**src/rtl/detect_rate_monitor.sv**
```systemverilog
// Counts detector hits per programmable window, plus a saturating running total with sticky alarm/overflow.
// Latency: win_count/win_done one cycle after the last window sample. No backpressure; det is sampled every COUNT cycle.
module detect_rate_monitor #(
    parameter int CNT_WIDTH = 8,
    parameter int WIN_WIDTH = 16
) (
    input  logic                 clk,
    input  logic                 rst,
    input  logic                 enable,
    input  logic                 det,
    input  logic [WIN_WIDTH-1:0] win_len,
    input  logic [CNT_WIDTH-1:0] threshold,
    input  logic                 clear,
    output logic [CNT_WIDTH-1:0] win_count,
    output logic                 win_done,
    output logic [CNT_WIDTH-1:0] total_count,
    output logic                 alarm,
    output logic                 overflow
);

    typedef enum logic {IDLE, COUNT} state_t;

    localparam logic [CNT_WIDTH-1:0] CNT_MAX = '1;

    state_t                 state;
    logic [WIN_WIDTH-1:0]   timer;
    logic [CNT_WIDTH-1:0]   acc;

    logic                   samp;
    logic                   hit;
    logic                   win_end;
    logic                   alarm_set;
    logic                   ovf_set;
    logic [CNT_WIDTH-1:0]   acc_next;
    logic [CNT_WIDTH-1:0]   total_next;

    always_comb begin
        samp       = (state == COUNT) && enable;
        hit        = samp && det;
        acc_next   = (hit && acc != CNT_MAX) ? acc + CNT_WIDTH'(1) : acc;
        win_end    = samp && (timer == WIN_WIDTH'(1));
        alarm_set  = win_end && (threshold != '0) && (acc_next >= threshold);
        ovf_set    = hit && (total_count == CNT_MAX);
        // Clear and a same-cycle hit: the hit survives as a count of one.
        total_next = clear ? '0 : total_count;
        if (hit && total_next != CNT_MAX) begin
            total_next = total_next + CNT_WIDTH'(1);
        end
    end

    always_ff @(posedge clk) begin
        if (rst) begin
            state       <= IDLE;
            timer       <= '0;
            acc         <= '0;
            win_count   <= '0;
            win_done    <= 1'b0;
            total_count <= '0;
            alarm       <= 1'b0;
            overflow    <= 1'b0;
        end else begin
            win_done    <= 1'b0;
            total_count <= total_next;
            alarm       <= (clear ? 1'b0 : alarm) | alarm_set;
            overflow    <= (clear ? 1'b0 : overflow) | ovf_set;

            case (state)
                IDLE: begin
                    if (enable && win_len != '0) begin
                        state <= COUNT;
                        timer <= win_len;
                        acc   <= '0;
                    end
                end
                COUNT: begin
                    if (!enable) begin
                        state <= IDLE;
                        timer <= '0;
                        acc   <= '0;
                    end else if (win_end) begin
                        win_count <= acc_next;
                        win_done  <= 1'b1;
                        acc       <= '0;
                        // Back-to-back windows: reload without a gap cycle.
                        if (win_len != '0) begin
                            timer <= win_len;
                        end else begin
                            state <= IDLE;
                            timer <= '0;
                        end
                    end else begin
                        timer <= timer - WIN_WIDTH'(1);
                        acc   <= acc_next;
                    end
                end
                default: begin
                    state <= IDLE;
                    timer <= '0;
                    acc   <= '0;
                end
            endcase
        end
    end

endmodule

```
**config.mk**
```make
export PLATFORM = asap7
export DESIGN_NAME = detect_rate_monitor
export DESIGN_NICKNAME = d
export VERILOG_FILES = /design/src/rtl/detect_rate_monitor.sv
export SDC_FILE = /design/constraint.sdc
export NUM_CORES = 1
export LEC_CHECK = 0
export BUFFER_PORTS_ARGS = -buffer_cell BUFx2_ASAP7_75t_R
export CAP_MARGIN = 10
export CORE_ASPECT_RATIO = 1.75
export CORE_MARGIN = 1
export CORE_UTILIZATION = 50
export CORNER = WC
export CTS_BUF_LIST = BUFx4_ASAP7_75t_R
export CTS_CLUSTER_DIAMETER = 30
export CTS_CLUSTER_SIZE = 16
export DETAILED_ROUTE_END_ITERATION = 10
export PLACE_DENSITY = 0.77
export SLEW_MARGIN = 10
export SYNTH_ARGS = -nofsm -noshare
export SYNTH_HDL_FRONTEND = slang
export SYNTH_SLANG_ARGS = --single-unit
export TNS_END_PERCENT = 5
```
**constraint.sdc**
```tcl
# times in ps, capacitances in fF
create_clock -name clk -period 1645 [get_ports clk]
set_input_delay 0 -clock clk [delete_from_list [all_inputs] [get_ports clk]]
set_output_delay 0 -clock clk [all_outputs]
set_load 1 [all_outputs]
```
==> results of run 1 <==
## power breakdown
part	internal [mW]	switching, mW
combinational	0.00617	0.00582
sequential	0.0258	0.00109
clock	0.00489	0.00860
total	0.0369	0.0155
## worst min path at each step
stage | slack, ps | from | endpoint | cells after the start
after global placement | 61 | win_len[15] | timer[15]$_SDFFE_PP0P_ | 3
after detailed placement | 62 | win_len[15] | timer[15]$_SDFFE_PP0P_ | 3
after global routing | 2 | rst | total_count[6]$_SDFF_PP0_ | 3
after floorplan | 18 | clear | total_count[5]$_SDFF_PP0_ | 2
final | 2 | rst | total_count[6]$_SDFF_PP0_ | 3
after CTS | 0.4 | clear | total_count[7]$_SDFF_PP0_ | 5
## layout make-up
cell class / count / area share, %
clock buffer: 5 / 1.06
clock inverter: 3 / 0.455
inverter: 35 / 3.18
multi-input combinational: 236 / 52.2
sequential: 44 / 26.7
tap: 88 / 5.33
timing repair buffer: 73 / 11.1
## registers in the layout, indices dropped and copies added (netlist names)
signal	cells
timer	16
acc	8
total_count	8
win_count	8
alarm	1
overflow	1
state	1
win_done	1
## cell families (layout without fill, tap and decap cells)
group                     Yosys count  count (layout)  share of synthesized area [%]
buffers and inverters              58             116                           8.15
DFF                                44              44                           31.0
xor gates and xnor gates            8               8                           3.10
AOI/OAI and AO/OA                 106             106                           29.8
and+or+nand+nor                   122             122                           27.9
## worst register-to-register path, delay by kind of cell, from the launching register on
| kind | cells | stage delay, ps |
|---|---|---|
| AO/OA/AOI/OAI | 4 | 219 |
| flip-flops | 1 | 124 |
| AND/OR/NAND/NOR | 3 | 259 |
## cells in the final DEF (no fill, tap or decap), types with 3 or more instances in the layout
master,netlist,routed
AND4x1,7,7
BUFx2,20,73
AOI22x1,4,4
NAND3x1,3,3
OAI22x1,7,7
XOR2x2,5,5
NAND2x1,12,12
OA211x2,9,9
AND5x1,5,5
OAI21x1,6,6
NOR2x1,26,26
AND2x2,24,24
AOI21x1,6,6
INVx1,35,35
XNOR2x2,3,3
OR3x1,12,12
AND3x1,15,15
AO221x1,4,4
BUFx4,0,5
OA22x2,5,5
AO32x1,8,8
AO21x1,20,20
OA21x2,30,30
OR4x1,7,7
OR2x2,3,3
DFFHQNx1,44,44
## timing repair
action                     4_1_cts  5_1_grt
hold buffers                    25        0
gates resized for setup          0        0
setup endpoints to repair        0        0
hold endpoints to repair        23        0
## metal layers
layer,wire (um),up-vias
M7,0,-
M6,0,0
M5,35,0
M4,55,32
M3,497,158
M2,307,1819
M1,-,1323
==> summary.txt, run 1 <==
Routing
  – Detail Route Antenna Nets: 0
  – DRC viols: 0
  – Initial DRC count: 75
  – Avg WL per Cell: 1.85 um
  – Via count: 3332
  – Vias per cell: 6.88
  – WL final: 895 um
  – DRT Pass-1 Iters: 4

Worst setup path
  – CP Class: register to register
  – CP cell instances: OR4x2 > OR5x1 > OR3x2 > OA211x2 > OA211x2 > OA211x2 > OA211x2
  – CP required: 1728 ps
  – Critical Path Source Type: register
  – Most Frequent Cell on Critical Path: OA211x2
  – R2R depth: 7
  – CP startpoint: acc[0]$_SDFFE_PP0P_
  – Top Family by Delay on Critical Path: simple AND/OR/NAND/NOR gates
  – CP max-delay cell: DFFHQNx1
  – Worst path arrival time: 686 ps
  – R2R Setup Slk: 1042 ps
  – Worst R2R End: alarm$_SDFF_PP0_
  – Worst setup EP type: register
  – Slowest stage delay, CP: 124 ps
  – Crit path to: alarm$_SDFF_PP0_
  – WP buf/inv: 0
  – Crit Path Max Fanout: 8
  – FF-to-FF Start: acc[0]$_SDFFE_PP0P_
  – WP depth: 7

Global route
  – GR peak layer: M3
  – First-pass GRT wire length: 1.43 mm
  – Total global routing track utilization: 9.00%
  – GRT Residual Overflow: 0
  – GR Util M2: 16.8%
  – Vias in the first global route: 3166
  – Largest net degree at the start of global routing: 29
  – Grt M4 use: 2.18%
  – GR M3 Demand/Resource: 20.7%

Worst hold path
  – Worst hold path class: input pin to register

Place
  – Cell count after placement: 451
  – Dpl hpwl: 643 um
  – GP Congestion: 0.603
  – Port-buffer cells: 47
  – Pre-CTS setup slack: 1049 ps
  – Cell Area, Placed: 45.6 um^2

Timing
  – Max-slew headroom: 20.2%
  – Final setup skew: 6.19 ps
  – Max Clock Freq: 1660 MHz
  – Total negative slack: 0 ps
  – Final worst setup slack: 1042 ps
  – Worst slew pin tran: 255 ps
  – RSZ-0062 raised after global routing: false
  – Endpoints failing setup: 0
  – Tmin final: 603 ps
  – Endpoints failing hold: 0
  – Hold WS: 1.71 ps
  – Final Cycle Share: 36.7%
  – Slew Limit Fails: 0

Finish
  – Nets@finish: 424
  – Ratio of cells with drive above 1 in the final layout: 41.7%
  – Area of the multi-input gates: 25.1 um^2
  – Fill cell count: 495
  – Register Area: 12.8 um^2
  – Antenna diodes: 0
  – Non-Filler Instances: 484
  – Core Util, Final: 59.5%
  – Design Area, Final: 48.1 um^2
  – Area Overhead vs Synth: 16.4%

Synthesis
  – Synth top area cells: DFFHQNx1 31%, OA21x2 7.4%, NOR2x1 5.5%
  – Syn Area/Cell: 0.122 um^2
  – Flops & latches, synth: 44
  – Top-count cell post-synth: DFFHQNx1
  – Synth Net Count: 367
  – Main synth FF type: DFFHQNx1
  – Post-synth top area cell: DFFHQNx1
  – Cells after Synth: 338
  – Synth top area share: 31.0%
  – Post-Syn Area: 41.3 um^2
  – Commonest cells post-synth: 44 x DFFHQNx1, 35 x INVx1, 30 x OA21x2, 26 x NOR2x1, 24 x AND2x2
  – Synth warn: 1
  – Netlist cell types: 36
  – Ys async rst share: 0%
  – Share of the yosys chip area belonging to registers: 31.0%

Clock network
  – Skew-Pair Late Insertion Delay: 84 ps
  – Htree depth: 2
  – TritonCTS clock tree: built
  – Max Buffers Root-to-Sink: 2
  – Total CTS buffers: 5
  – Post-CTS Setup Inserts: 0
  – Clk root buf: BUFx4
  – Clock transition at the registers of the reported paths: 42 ps
  – CTS sink cnt: 44

Floorplanning
  – Placeable core region: 80.8 um^2
  – Initial Utilization: 51.1%
  – Die Area: 124 um^2
  – Io pins: 48
  – # rows: 44
  – Die Width: 8.87 um
  – Die Y: 14.0 um

Power
  – Leak: 585 nW
  – Post-layout power: 0.0530 mW
  – Max VDD drop: 0.460 mV
  – Cell area power density: 1100 mW/mm^2

Status
  – Status: finished, final reports clean

Job
  – Max_cap viols: 0
Power figures use the tool's default switching activity.
==> run 2: changes to the inputs <==
--- a/config.mk
+++ b/config.mk
@@ -5,6 +5,7 @@
 export SDC_FILE = /design/constraint.sdc
 export NUM_CORES = 1
 export LEC_CHECK = 0
+export ABC_AREA = 1
 export BUFFER_PORTS_ARGS = -buffer_cell BUFx2_ASAP7_75t_R
 export CAP_MARGIN = 10
 export CORE_ASPECT_RATIO = 1.75
==> constraint.sdc (replaced) <==
# times in ps, capacitances in fF
create_clock -name clk -period 575 [get_ports clk]
set_input_delay 0 -clock clk [delete_from_list [all_inputs] [get_ports clk]]
set_output_delay 0 -clock clk [all_outputs]
set_load 1 [all_outputs]
==> run 2 against run 1 <==
Register-to-register slack worse by 980 ps. Count of clock-buffer cells in the layout up 1. Critical path type unchanged. Synthesized cell count up 14%. Worst setup slack worse by 980 ps. Highest routed layer unchanged.
==> summary.txt, run 2 <==
Synthesis
  – Syn Area/Cell: 0.112 um^2 (-8.4%)
  – Compound-cell area share of the yosys netlist: 29.9% (+0.17 points)
  – Synthesized-area fraction occupied by adder cells: 0% (unchanged)
  – Commonest cells post-synth: 66 x INVx1, 44 x DFFHQNx1, 39 x OA21x2, 37 x AO21x1, 34 x NOR2x1
  – Cells after Synth: 386 (+14%)
  – Netlist cell types: 31 (-14%)
  – Share of the yosys chip area belonging to registers: 29.7% (-1.4 points)
  – Main combinational cell family by area after synthesis: compound AO/OA/AOI/OAI gates
  – Main synth FF type: DFFHQNx1
  – Synth warn: 1 (unchanged)
  – Synth Net Count: 415 (+13%)
  – Synth top area share: 29.7% (-1.4 points)
  – Ys async rst share: 0% (unchanged)
  – Flops & latches, synth: 44 (unchanged)
  – Post-Syn Area: 43.2 um^2 (+4.6%)
  – XOR/XNOR Fraction of Synth Area: 3.00% (-0.10 points)
  – Top-count cell post-synth: INVx1
  – Synth top area cells: DFFHQNx1 30%, OA21x2 9.2%, AO21x1 7.5%
  – Simple-Gate Fraction of Synth Area: 27.8% (-0.15 points)
  – Post-synth top area cell: DFFHQNx1

Clock network
  – TritonCTS clock tree: built
  – Clock transition at the registers of the reported paths: 40 ps (-2 ps)
  – Post-CTS Setup Inserts: 0 (unchanged)
  – Post_cts resized: 0 (unchanged)
  – Clk root buf: BUFx4
  – Total CTS buffers: 5 (unchanged)
  – Max Buffers Root-to-Sink: 2 (unchanged)
  – Htree depth: 2 (unchanged)
  – CTS sink cnt: 44 (unchanged)
  – Hold_buf cts: 30 (+20%)
  – Skew-Pair Late Insertion Delay: 83 ps (about the same)

Global route
  – Largest net degree at the start of global routing: 20 (-31%)
  – GRT Residual Overflow: 0 (unchanged)
  – Vias in the first global route: 3442 (+8.7%)
  – Total global routing track utilization: 9.15% (+0.15 points)
  – First-pass GRT wire length: 1.50 mm (+5.0%)

Worst setup path
  – Crit Path Max Fanout: 7 (-1)
  – Worst setup EP type: register
  – WP buf/inv: 2 (+2)
  – Top Family by Delay on Critical Path: compound AO/OA/AOI/OAI gates
  – CP max-delay cell: DFFHQNx1
  – Slowest stage delay, CP: 109 ps (-15 ps)
  – Worst path arrival time: 571 ps (-115 ps)
  – R2R Setup Slk: 65 ps (-977 ps)
  – Critical Path Source Type: register
  – CP required: 636 ps (-1092 ps)
  – CP cell instances: INVx2 > NAND2x2 > NOR2x2 > OAI21x1 > NOR2x2 > AOI21x1 > XOR2x1 > AOI21x1 > INVx1 > OAI21x1 > OAI21x1 > AOI21x1
  – CP Class: register to register

Floorplanning
  – Placeable core region: 84.6 um^2 (+4.7%)
  – Die Width: 9.03 um (+1.8%)
  – Initial Utilization: 51.1% (about the same)
  – # rows: 45 (+2.3%)
  – Die Area: 129 um^2 (+3.8%)
  – Io pins: 48 (unchanged)
  – Die Y: 14.3 um (+2.0%)

Power
  – Max VDD drop: 1.26 mV (+170%)
  – Leak: 648 nW (+11%)
  – Cell area power density: 2950 mW/mm^2 (+170%)

Timing
  – Endpoints failing setup: 0 (unchanged)
  – Max Clock Freq: 1960 MHz (+18%)
  – Worst slew pin tran: 196 ps (-59.7 ps)
  – Final setup skew: 5.14 ps (-1.05 ps)
  – RSZ-0062 raised after global routing: false
  – Tmin final: 510 ps (-93.0 ps)
  – Final worst setup slack: 65.1 ps (-977 ps)
  – Total negative slack: 0 ps (unchanged)
  – Endpoints failing hold: 0 (unchanged)
  – Max-slew headroom: 38.9% (+19 points)
  – Slew Limit Fails: 0 (unchanged)
  – Final Cycle Share: 88.7% (+52 points)

Finish
  – Antenna diodes: 0 (unchanged)
  – Fill cell count: 479 (-3.2%)
  – Ratio of cells with drive above 1 in the final layout: 37.7% (-4.0 points)
  – Core Util, Final: 61.1% (+1.6 points)
  – Most frequent cells in the layout: 83 x BUFx2, 66 x INVx1, 44 x DFFHQNx1, 39 x OA21x2, 37 x AO21x1
  – Largest register FFs: 16 (unchanged)
  – Reg with most FFs: timer
  – Area Overhead vs Synth: 19.6%
  – Nets@finish: 492 (+16%)
  – Most common cell after layout, fill and taps aside: BUFx2

Routing
  – DRT Pass-1 Iters: 4 (unchanged)
  – WL final: 927 um (+3.6%)
  – Via count: 3466 (+4.0%)
  – Detail Route Antenna Nets: 0 (unchanged)
  – DRC viols: 0 (unchanged)
  – Avg WL per Cell: 1.67 um (-9.5%)
  – Vias per cell: 6.26 (-9.1%)
  – Initial DRC count: 31 (-59%)

Place
  – Port-buffer cells: 47 (unchanged)
  – Pre-CTS setup slack: 74.1 ps (-974 ps)
  – GP Congestion: 0.572 (-5.1%)
  – Dpl hpwl: 731 um (+14%)

Worst hold path
  – Worst hold path class: input pin to register

Job
  – Max_cap viols: 0 (unchanged)

Status
  – Status: finished, final reports clean
-- run 2: logic make-up after synthesis --
| family | count (synthesis) |
|---|---|
| AOI/OAI and AO/OA | 121 |
| xor gates and xnor gates | 8 |
| buffers and inverters | 84 |
| DFF | 44 |
| and+or+nand+nor | 129 |
-- run 2: per-layer routing --
metal | GRT usage (%) | up-vias | wire length, um
M4 | 2.34 | 33 | 59
M1 | - | 1431 | -
M7 | 0 | - | 0
M5 | 3.66 | 0 | 42
M6 | 0 | 0 | 0
M2 | 15.2 | 1848 | 278
M3 | 22.2 | 154 | 546
-- run 2: worst register-to-register path, stage delays in order, from the launching register on --
cell and delay [ps]:
DFFHQNx1 109, INVx2 34, NAND2x2 33, NOR2x2 26
OAI21x1 51, NOR2x2 45, AOI21x1 35, XOR2x1 48
AOI21x1 30, INVx1 19, OAI21x1 21, OAI21x1 18
AOI21x1 18
-- run 2: final cells by class --
cell class              instances  area, um^2  share of cell area, %
inverters                      70        3.12                   6.03
clock inverters                 2       0.146                  0.282
well taps                      90        2.62                   5.07
multi-input cells             258        26.3                   50.8
flip-flops and latches         44        12.8                   24.8
repair buffers                 84        6.14                   11.9
clock buffers                   6       0.612                   1.18
-- run 2: where the power goes --
group / switching, mW / total, mW / internal (mW)
Sequential: 0.00258 / 0.0766 / 0.0739
Combinational: 0.0187 / 0.0367 / 0.0175
Clock: 0.0238 / 0.0396 / 0.0158
-- run 2: final timing paths --
kind	startpoint	end	cells after the start
max	state$_SDFF_PP0_	alarm$_SDFF_PP0_	12
min	clear	total_count[3]$_SDFF_PP0_	4
max reg2reg	state$_SDFF_PP0_	alarm$_SDFF_PP0_	12
min reg2reg	timer[11]$_SDFFE_PP0P_	timer[11]$_SDFFE_PP0P_	1
-- run 2: per-stage QoR --
step,instance area [um^2],power (mW),std cells,hold WS [ps]
2_1_floorplan,43.2,0.106,386,9.95
3_3_place_gp,48.7,0.113,515,46.3
3_5_place_dp,48.7,0.113,515,46.7
4_1_cts,51.7,0.153,553,0.768
5_1_grt,51.7,0.157,554,1.89
6_report,51.7,0.153,554,3.73
==> run 3: changes to the inputs <==
--- a/config.mk
+++ b/config.mk
@@ -10,13 +10,13 @@
 export CAP_MARGIN = 10
 export CORE_ASPECT_RATIO = 1.75
 export CORE_MARGIN = 1
-export CORE_UTILIZATION = 50
+export CORE_UTILIZATION = 47
 export CORNER = WC
 export CTS_BUF_LIST = BUFx4_ASAP7_75t_R
 export CTS_CLUSTER_DIAMETER = 30
 export CTS_CLUSTER_SIZE = 16
 export DETAILED_ROUTE_END_ITERATION = 10
-export PLACE_DENSITY = 0.77
+export PLACE_DENSITY = 0.73
 export SLEW_MARGIN = 10
 export SYNTH_ARGS = -nofsm -noshare
 export SYNTH_HDL_FRONTEND = slang
==> run 3 against run 2 <==
Flip-flop and latch count is the same. Highest routed layer unchanged. Non-clock buffer count grew 3. Total power grew 2.1%. Sequential power is essentially flat. Combinational power is essentially flat. Largest power group unchanged. Critical path depth grew 1. Critical path type unchanged. Register-to-register slack lost 17 ps. Die area grew 5.2%.
==> summary.txt, run 3 (same netlist as run 2, synthesis figures left out) <==
Clock network
  – Post-CTS Setup Inserts: 0 (unchanged)
  – Skew-Pair Late Insertion Delay: 84 ps (about the same)
  – TritonCTS clock tree: built
  – CTS sink cnt: 44 (unchanged)
  – Post_cts resized: 0 (unchanged)
  – Clk root buf: BUFx4
  – Max Buffers Root-to-Sink: 2 (unchanged)
  – Total CTS buffers: 5 (unchanged)
  – Clock transition at the registers of the reported paths: 40 ps (about the same)
  – Htree depth: 2 (unchanged)

Worst setup path
  – Worst setup EP type: register
  – Crit Path Max Fanout: 7 (unchanged)
  – Critical Path Source Type: register
  – CP Class: register to register
  – Worst path arrival time: 593 ps (+23 ps)
  – CP required: 642 ps (+6 ps)

Timing
  – Endpoints failing setup: 0 (unchanged)
  – Tmin final: 527 ps (+16.7 ps)
  – Max Clock Freq: 1900 MHz (-3.2%)
  – Endpoints failing hold: 0 (unchanged)
  – Max-slew headroom: 39.6% (+0.70 points)
  – Worst slew pin tran: 193 ps (-2.24 ps)
  – Total negative slack: 0 ps (unchanged)
  – Final Cycle Share: 91.6% (+2.9 points)
  – Final setup skew: 5.23 ps (+0.0903 ps)
  – RSZ-0062 raised after global routing: false
  – Slew Limit Fails: 0 (unchanged)

Finish
  – Most frequent cells in the layout: 87 x BUFx2, 66 x INVx1, 44 x DFFHQNx1, 39 x OA21x2, 37 x AO21x1
  – Largest register FFs: 16 (unchanged)
  – Most common cell after layout, fill and taps aside: BUFx2
  – Antenna diodes: 0 (unchanged)
  – Area Overhead vs Synth: 20.4%
  – Design Area, Final: 52.1 um^2 (+0.62%)
  – Nets@finish: 495 (+0.61%)
  – Reg with most FFs: timer
  – Ratio of cells with drive above 1 in the final layout: 38.1% (+0.40 points)

Routing
  – Avg WL per Cell: 1.75 um (+4.9%)
  – Vias per cell: 6.28 (+0.42%)
  – DRC viols: 0 (unchanged)
  – Detail Route Antenna Nets: 0 (unchanged)
  – Initial DRC count: 18 (-42%)
  – WL final: 981 um (+5.8%)
  – Via count: 3512 (+1.3%)
  – DRT Pass-1 Iters: 3 (-1)

Job
  – Max_cap viols: 0 (unchanged)

Power
  – Comb power frac: 23.7% (-0.3 points)
  – Sw Share: 29.3% (-0.11 points)
  – Max VDD drop: 0.913 mV (-28%)
  – Cell area power density: 3000 mW/mm^2 (+1.4%)
  – Leak: 654 nW (+0.87%)
  – Internal power: 0.110 mW (+2.2%)
  – Psw: 0.0458 mW (+1.7%)
  – Post-layout power: 0.156 mW (+2.1%)
  – Clock share of power: 27.2% (+1.3 points)
  – Power share of the sequential group: 49.0% (-1.1 points)

Status
  – Status: finished, final reports clean

Floorplanning
  – Io pins: 48 (unchanged)
  – Initial Utilization: 48.5% (-2.6 points)
  – Placeable core region: 89.2 um^2 (+5.4%)
  – Die Y: 14.7 um (+2.7%)
  – Die Area: 136 um^2 (+5.2%)
  – Die Width: 9.25 um (+2.4%)
  – # rows: 46 (+2.2%)

Place
  – Cell Area, Placed: 48.8 um^2 (+0.24%)
  – GP Congestion: 0.565 (-1.2%)
  – Dpl hpwl: 759 um (+3.8%)
  – Port-buffer cells: 47 (unchanged)

Global route
  – First-pass GRT wire length: 1.57 mm (+4.7%)
  – Vias in the first global route: 3527 (+2.5%)
  – GRT Residual Overflow: 0 (unchanged)
  – Total global routing track utilization: 9.11% (-0.039 points)
  – Largest net degree at the start of global routing: 37 (+85%)

Worst hold path
  – Worst hold path class: input pin to register
[run 3: area by class of cell]
cell class	count	area, um^2
clock inverters	1	0.102
clock buffers	7	0.714
multi-input cells	258	26.3
well taps	92	2.68
flip-flops and latches	44	12.8
repair buffers	87	6.34
fillers	519	37.1
inverters	70	3.12
[run 3: timing repair]
item | CTS | global route
endpoints found under the hold margin | 19 | 0
setup endpoints to repair | 0 | 0
hold buffers | 33 | 0
[run 3: metal layers]
metal  wire (um)  track usage (%)
M4            57             2.00
M7             0                0
M3           596             23.7
M6             0                0
M5            26             2.66
M2           300             14.9
[run 3: final timing paths]
| path | slack (ps) | start | endpoint | depth (start not counted) |
|---|---|---|---|---|
| max | 48 | state$_SDFF_PP0_ | alarm$_SDFF_PP0_ | 13 |
| min | 3 | rst | timer[0]$_SDFFE_PP0P_ | 5 |
| max reg2reg | 48 | state$_SDFF_PP0_ | alarm$_SDFF_PP0_ | 13 |
| min reg2reg | 101 | timer[11]$_SDFFE_PP0P_ | timer[11]$_SDFFE_PP0P_ | 1 |
[run 3: critical path: stages (launching register included)]
cell and delay (ps):
DFFHQNx1 100, INVx2 30, NAND2x2 31, NOR2x2 27, OAI21x1 52, NOR2x2 44
AOI21x1 36, XOR2x1 49, AOI21x1 31, INVx1 20, OAI21x1 22, OAI21x1 17
AOI21x1 17, BUFx2 30
[run 3: power groups by stage]
stage	clock, mW	sequential [mW]	combinational, mW
2_1_floorplan	0	0.0791	0.0266
4_1_cts	0.0429	0.0765	0.0368
3_3_place_gp	0	0.0794	0.0334
3_5_place_dp	0	0.0794	0.0337
5_1_grt	0.0449	0.0766	0.0387
6_report	0.0425	0.0765	0.0370
[run 3: through the flow]
stage,setup WS [ps],cells,utilization [%],hold slack (ps)
2_1_floorplan,110,386,-,9.95
3_3_place_gp,94.2,518,54.7,46.1
3_5_place_dp,83.3,518,54.7,45.7
4_1_cts,51.4,559,58.4,0.733
5_1_grt,26.0,559,58.4,0.985
6_report,48.4,559,58.4,3.08
